`src/rtl/hs_delay_valid_data_slice.sv`:
```
// Forward-registered valid/ready slice: STAGES cascaded valid/data registers, combinational up_ready.
// Optional HS_DELAY_STATS_EN adds free-running 16-bit in_count/out_count transfer counters.
module hs_delay_valid_data_slice #(
    parameter int WORD_WIDTH = 8,
    parameter int STAGES     = 1
) (
    input  logic                  clk,
    input  logic                  rst_n,
    input  logic                  up_valid,
    input  logic [WORD_WIDTH-1:0] up_data,
    output logic                  up_ready,
    output logic                  down_valid,
    output logic [WORD_WIDTH-1:0] down_data,
    input  logic                  down_ready,
    output logic [3:0]            occupancy
`ifdef HS_DELAY_STATS_EN
    ,
    output logic [15:0]           in_count,
    output logic [15:0]           out_count
`endif
);

    if (STAGES < 1 || STAGES > 8) begin : g_bad_stages
        $error("hs_delay_valid_data_slice: STAGES must be in 1..8");
    end

    // Handshake: a word moves across a boundary on a clock edge where valid && ready are both high.
    logic [STAGES-1:0]     v;
    logic [STAGES-1:0]     v_next;
    logic [WORD_WIDTH-1:0] d      [STAGES];
    logic [STAGES:0]       rdy;
    logic [STAGES-1:0]     vin;
    logic [WORD_WIDTH-1:0] din    [STAGES];
    logic [3:0]            occ_next;
    logic                  all_full;

    // rdy[i] is high when down_ready is high or any stage at or after i is empty; this is the
    // unrolled form of rdy[i] = !v[i] || rdy[i+1] without a self-referencing vector.
    always_comb begin
        all_full     = 1'b1;
        rdy          = '0;
        rdy[STAGES]  = down_ready;
        for (int i = STAGES - 1; i >= 0; i--) begin
            all_full = all_full & v[i];
            rdy[i]   = down_ready | ~all_full;
        end
    end

    always_comb begin
        vin[0] = up_valid;
        din[0] = up_data;
        for (int i = 1; i < STAGES; i++) begin
            vin[i] = v[i-1];
            din[i] = d[i-1];
        end
    end

    always_comb begin
        v_next   = v;
        occ_next = '0;
        for (int i = 0; i < STAGES; i++) begin
            if (rdy[i]) begin
                v_next[i] = vin[i];
            end
            occ_next = occ_next + {3'b000, v_next[i]};
        end
    end

    always_ff @(posedge clk) begin
        if (!rst_n) begin
            v         <= '0;
            occupancy <= '0;
            for (int i = 0; i < STAGES; i++) begin
                d[i] <= '0;
            end
        end else begin
            v         <= v_next;
            occupancy <= occ_next;
            for (int i = 0; i < STAGES; i++) begin
                if (rdy[i] && vin[i]) begin
                    d[i] <= din[i];
                end
            end
        end
    end

    assign up_ready   = rdy[0];
    assign down_valid = v[STAGES-1];
    assign down_data  = d[STAGES-1];

`ifdef HS_DELAY_STATS_EN
    logic up_fire;
    logic down_fire;

    assign up_fire   = up_valid & rdy[0];
    assign down_fire = v[STAGES-1] & down_ready;

    always_ff @(posedge clk) begin
        if (!rst_n) begin
            in_count  <= '0;
            out_count <= '0;
        end else begin
            if (up_fire) begin
                in_count <= in_count + 16'd1;
            end
            if (down_fire) begin
                out_count <= out_count + 16'd1;
            end
        end
    end
`endif

endmodule

```
`config.mk`:
```
export PLATFORM = ihp-sg13g2
export DESIGN_NAME = hs_delay_valid_data_slice
export DESIGN_NICKNAME = d
export VERILOG_FILES = /design/src/rtl/hs_delay_valid_data_slice.sv
export SDC_FILE = /design/constraint.sdc
export NUM_CORES = 1
export LEC_CHECK = 0
export ABC_AREA = 1
export CAP_MARGIN = 5
export CORE_AREA = 18 18 81 84
export DETAILED_ROUTE_END_ITERATION = 7
export DIE_AREA = 0 0 99 102
export DONT_BUFFER_PORTS = 1
export HOLD_SLACK_MARGIN = 0.03
export SKIP_LAST_GASP = 1
export SYNTH_ARGS = -nofsm -noshare
export SYNTH_HDL_FRONTEND = slang
export SYNTH_SLANG_ARGS = --single-unit
```
`constraint.sdc`:
```
create_clock -name clk -period 0.85 [get_ports clk]
set_input_delay 0.085 -clock clk [delete_from_list [all_inputs] [get_ports clk]]
set_output_delay 0.085 -clock clk [all_outputs]
set_load 0.005 [all_outputs]
```
==> flow_summary.ini, run 1 <==
[status]
status = finished, final reports clean

[timing]
setup_viol = 0
fin_tns_setup_ns = 0
finalCritPeriodShare_pct = 84.5
rsz0062_at_grt = false
clock.fmax_mhz = 1390
fin_crit_ns = 0.718
fin_skew_ns = 0.000663
tightest_slew_ns = 0.0946
hold_violations = 0
drv_slew = 0
holdWs_ns = 0.0292
drv_fanout = 0
maxSlewHeadroom_pct = 96.2

[finish]
instances_no_fill = 66
n_antenna_cell = 0
nNetsFinal = 79
drive_gt1_share_pct = 10.6
areaGrowthSynthToFinish_pct = 9.47

[yosys]
seq_area_frac_synth_pct = 50.0
avgSynthCellArea_um2 = 18.4
netlist_area_um2 = 882
synth-xor-area-share_pct = 0
synthesis.instances = 48
yosys_warnings = 1
synth-simple-area-share_pct = 27.2
ys_types = 12
synth.area.mux_share_pct = 0
synth_comb_area_leader = simple AND/OR/NAND/NOR gates
ys_seq_elements = 9
synth_compound_area_share_pct = 1.03

[placed_design]
gp_congestion = 0.468
post-place-cells = 56
dp_hpwl_um = 1460
io_buffers = 0

[routing]
route.layer.metal2.wl_um = 1010
route.detailed.drc = 0
wl_metal4_um = 0
antenna_left = 0
detail_route.iter0.violations = 34
first_pass_iters = 2
routed-via-count = 324
drt-vias-per-instance = 4.91
wl_metal3_um = 772
wl_per_cell_um = 27.0
routed_wl_um = 1780

[grt]
grt_overflow_total = 0
first_global_vias = 373
grt_max_degree = 18
grt_pass1_wl_um = 2740
antenna_found_initial = 0
grt_usage_pct = 2.66

[cts]
clk_pin_slew_ns = 0.05
root_buffer = buf_2
clk_latency_ns = 0.15
numCtsBuffers = 3
ctsHoldBuffers = 4
cts-htree-levels = 1
clock_sinks = 9
clk_path_buf_depth = 2
cts_setup_buffers = 0
cts-resized-gates = 0
cts_tree = built

[hold_path]
holdCritPathClass = in -> reg
min_from = rst_n

[worst_setup_path]
startpoint = down_valid$_SDFFE_PN0P_
reg2reg_from = down_valid$_SDFFE_PN0P_
cp_max_fo = 5
critPathKind = reg -> reg
required_ns = 0.89
cp.arrival_ns = 0.76
start_kind = register
reg2reg_slack_ns = 0.13
end_kind = register

[power]
vdd_drop_max_uv = 5500
p_leak_nw = 193
p_per_area_mw_per_mm2 = 862

[floorplan]
core_area_mm2 = 0.00401
die_y_um = 102
die-width_um = 99
nWellTaps = 0
rows = 17
dieArea_mm2 = 0.0101
start_util_pct = 22.0
pin_count = 26

[job]
drv_cap = 0
-- layer usage --
| layer | vias up | GRT usage, % | share of wire [%] |
|---|---|---|---|
| Metal1 | 190 | - | - |
| Metal2 | 134 | 6.77 | 57 |
| Metal3 | 0 | 4.12 | 43 |
| Metal4 | 0 | 0 | 0 |
| Metal5 | - | 0 | 0 |
-- worst max-delay path, cell delays in order (launching register included) --
cell	delay, ns
dfrbpq_1	0.23
nand2_2	0.12
nand2_2	0.06
buf_1	0.09
nand3_1	0.07
nand2_1	0.04
-- final timing paths --
| check | depth (start not counted) | endpoint |
|---|---|---|
| setup / recovery | 5 | d[0][1]$_SDFFCE_PN0P_ |
| setup reg to reg | 5 | d[0][1]$_SDFFCE_PN0P_ |
| hold / removal | 2 | d[0][5]$_SDFFCE_PN0P_ |
| hold reg to reg | 2 | d[0][7]$_SDFFCE_PN0P_ |
-- cell families (layout without fill, tap and decap cells) --
family	Yosys count	in the layout
AND/OR/NAND/NOR	26	26
other	2	12
buffers and inverters	10	18
AO/OA/AOI/OAI	1	1
flip-flops	9	9
-- where the power goes --
group / switching [mW] / internal, mW
registers: 0.0131 / 0.601
logic: 0.0261 / 0.0312
clock network: 0.0875 / 0.0735
-- synthesized netlist by cell type --
cell,instances,area share (%)
tielo,1,0.82
nand3_1,8,8.2
a21oi_1,1,1.0
nand2_1,8,6.6
dfrbpq_1,9,50
inv_1,2,1.2
tiehi,1,0.82
nand2_2,2,2.5
nand4_1,8,9.9
buf_1,4,3.3
buf_16,2,10
buf_8,2,5.3
-- sequential cells by signal, summed over array words and instances, names as in the netlist --
signal and flops:
d 8, down_valid 1
-- cells in the final DEF, fill, tap and decap left out --
cell type      n
dfrbpq_1       9
tiehi          9
nand3_1        8
nand4_1        8
nand2_1        8
dlygate4sd3_1  6
buf_2          5
buf_1          4
inv_1          3
tielo          3
nand2_2        2
a21oi_1        1
-- final cells by class --
class | instances | area, um2
Timing Repair Buffer | 12 | 145
Fill cell | 282 | 3040
Tie cell | 12 | 87.1
Sequential cell | 9 | 441
Multi-Input combinational cell | 27 | 249
Clock buffer | 3 | 27.2
Inverter | 2 | 10.9
Clock inverter | 1 | 5.44
-- stage by stage --
stage	instance area, um2	total power, mW	setup WS [ns]	util [%]
floorplan	954	0.682	0.291	-
global placement	835	0.662	0.148	20.8
detailed placement	835	0.663	0.127	20.8
CTS	933	0.835	0.107	23.3
global route	965	0.870	0.0357	24.1
finish	965	0.832	0.132	24.1
(Power assumes the default switching activity.)
==> run 2: changes to the inputs <==
Clock period 0.85 ns to 0.8 ns, I/O delays scaled along.
==> flow_summary.ini, run 2 (same netlist as run 1, synthesis figures left out) <==
[grt]
grt_pass1_wl_um = 2760
grt_max_degree = 12
grt_usage_pct = 2.69
grt_overflow_total = 0
first_global_vias = 404
antenna_found_initial = 0

[floorplan]
dieArea_mm2 = 0.0101
pin_count = 26
die_y_um = 102
start_util_pct = 22.0
core_area_mm2 = 0.00401
rows = 17
nWellTaps = 0
die-width_um = 99

[finish]
largest_register_ffs = 8
drive_gt1_share_pct = 8.00
nNetsFinal = 88
final_cell_mix = 13 x dlygate4sd3_1, 9 x dfrbpq_1, 9 x tiehi
mostFrequentLayoutCell = dlygate4sd3_1
regMostFlops = d
n_antenna_cell = 0
areaGrowthSynthToFinish_pct = 23.9

[cts]
cts-resized-gates = 0
clk_latency_ns = 0.15
numCtsBuffers = 3
clk_pin_slew_ns = 0.05
cts-htree-levels = 1
clock_sinks = 9
cts_tree = built
root_buffer = buf_2
clk_path_buf_depth = 2

[timing]
clock.fmax_mhz = 1530
finalCritPeriodShare_pct = 81.7
tightest_slew_ns = 0.144
rsz0062_at_grt = false
holdWs_ns = 0.0334
hold_violations = 0
fin_crit_ns = 0.654
drv_slew = 0
maxSlewHeadroom_pct = 94.3
setup_viol = 0
drv_fanout = 0
fin_skew_ns = 0.00139
fin_tns_setup_ns = 0

[routing]
routed-via-count = 370
route.layer.metal2.wl_um = 999
routed_wl_um = 1890
first_pass_iters = 4
wl_metal4_um = 14
antenna_left = 0
wl_per_cell_um = 25.3
drt-vias-per-instance = 4.93
wl_metal3_um = 880
detail_route.iter0.violations = 32
route.detailed.drc = 0

[worst_setup_path]
end_kind = register
start_kind = input pin
crit_end = d[0][2]$_SDFFCE_PN0P_
reg2reg_slack_ns = 0.16
cp_top_family = buffers and inverters
crit_buf_inv = 1
slowest_delay_ns = 0.42
cp.depth = 3
startpoint = up_valid
crit_chain = dlygate4sd3_1, nand4_1, nand2_1
cp_max_fo = 5
reg2reg_from = down_valid$_SDFFE_PN0P_
cp.arrival_ns = 0.69
critPathKind = in -> reg
r2r_cells = 5
critPathSlowestCell = dlygate4sd3_1
r2r-end = d[0][3]$_SDFFCE_PN0P_
required_ns = 0.84

[power]
switching_share_pct = 15.9
p_leak_nw = 186
combPwrFrac_pct = 10.2
switching_power_mw = 0.145
vdd_drop_max_uv = 2460
clkPwrFrac_pct = 18.7
intPower_mw = 0.769
seqPwrFrac_pct = 71.2
p_per_area_mw_per_mm2 = 837

[placed_design]
gp_congestion = 0.468
io_buffers = 0
dp_hpwl_um = 1440

[hold_path]
holdCritPathClass = in -> reg

[status]
status = finished, final reports clean

[job]
drv_cap = 0
## run 2: cell count changes in the layout (fill, tap and decap cells not counted), sizes merged
cell,delta
buf,+2
dlygate4sd3,+7
## run 2: what timing repair did
item	CTS	global route
hold buffers	8	5
setup buffers	0	0
endpoints found under the hold margin	8	6
## run 2: stage by stage
| stage | cell area, um2 | power, mW | instances | setup WS [ns] | util, % |
|---|---|---|---|---|---|
| final | 1090 | 0.915 | 75 | 0.146 | 27.2 |
| after detailed placement | 847 | 0.706 | 58 | 0.172 | 21.1 |
| after global routing | 1090 | 0.967 | 75 | 0.0810 | 27.2 |
| after global placement | 847 | 0.705 | 58 | 0.197 | 21.1 |
| after CTS | 1010 | 0.906 | 70 | 0.147 | 25.2 |
| after floorplan | 954 | 0.725 | 58 | 0.241 | - |
## run 2: how the worst min path moves through the flow
stage / from / to / slack (ns) / cells after the start
after floorplan: up_data[1] / d[0][1]$_SDFFCE_PN0P_ / 0.19 / 2
after global placement: rst_n / down_valid$_SDFFE_PN0P_ / 0.17 / 2
after detailed placement: rst_n / down_valid$_SDFFE_PN0P_ / 0.18 / 2
after CTS: up_valid / d[0][7]$_SDFFCE_PN0P_ / 0.03 / 2
after global routing: up_data[6] / d[0][6]$_SDFFCE_PN0P_ / 0.03 / 2
final: rst_n / d[0][1]$_SDFFCE_PN0P_ / 0.03 / 2
## run 2: worst reg2reg max path: cells and delay by family (launching register included)
family                 cells  stage delay (ns)
AND/OR/NAND/NOR            4             0.24
buffers and inverters      1             0.09
flip-flops                 1             0.20
## run 2: layout make-up
cell class                 instances  area [um2]
clock inverter                     1        5.44
inverter                           2        10.9
timing repair buffer              21         272
clock buffer                       3        27.2
multi-input combinational         27         249
sequential                         9         441
fill                             282        2920
tie                               12        87.1
## run 2: power groups by stage
| stage | clock [mW] | combinational [mW] | sequential (mW) |
|---|---|---|---|
| global route | 0.211 | 0.104 | 0.651 |
| detailed placement | 0 | 0.0442 | 0.662 |
| CTS | 0.181 | 0.0725 | 0.652 |
| finish | 0.171 | 0.0929 | 0.651 |
| global placement | 0 | 0.0437 | 0.662 |
| floorplan | 0 | 0.0691 | 0.656 |
## run 2: metal layers
layer | vias up | share of wire [%] | track usage, %
Metal1 | 207 | - | -
Metal3 | 2 | 46 | 4.38
Metal5 | - | 0 | 0
Metal2 | 161 | 53 | 6.58
Metal4 | 0 | 0.74 | 0
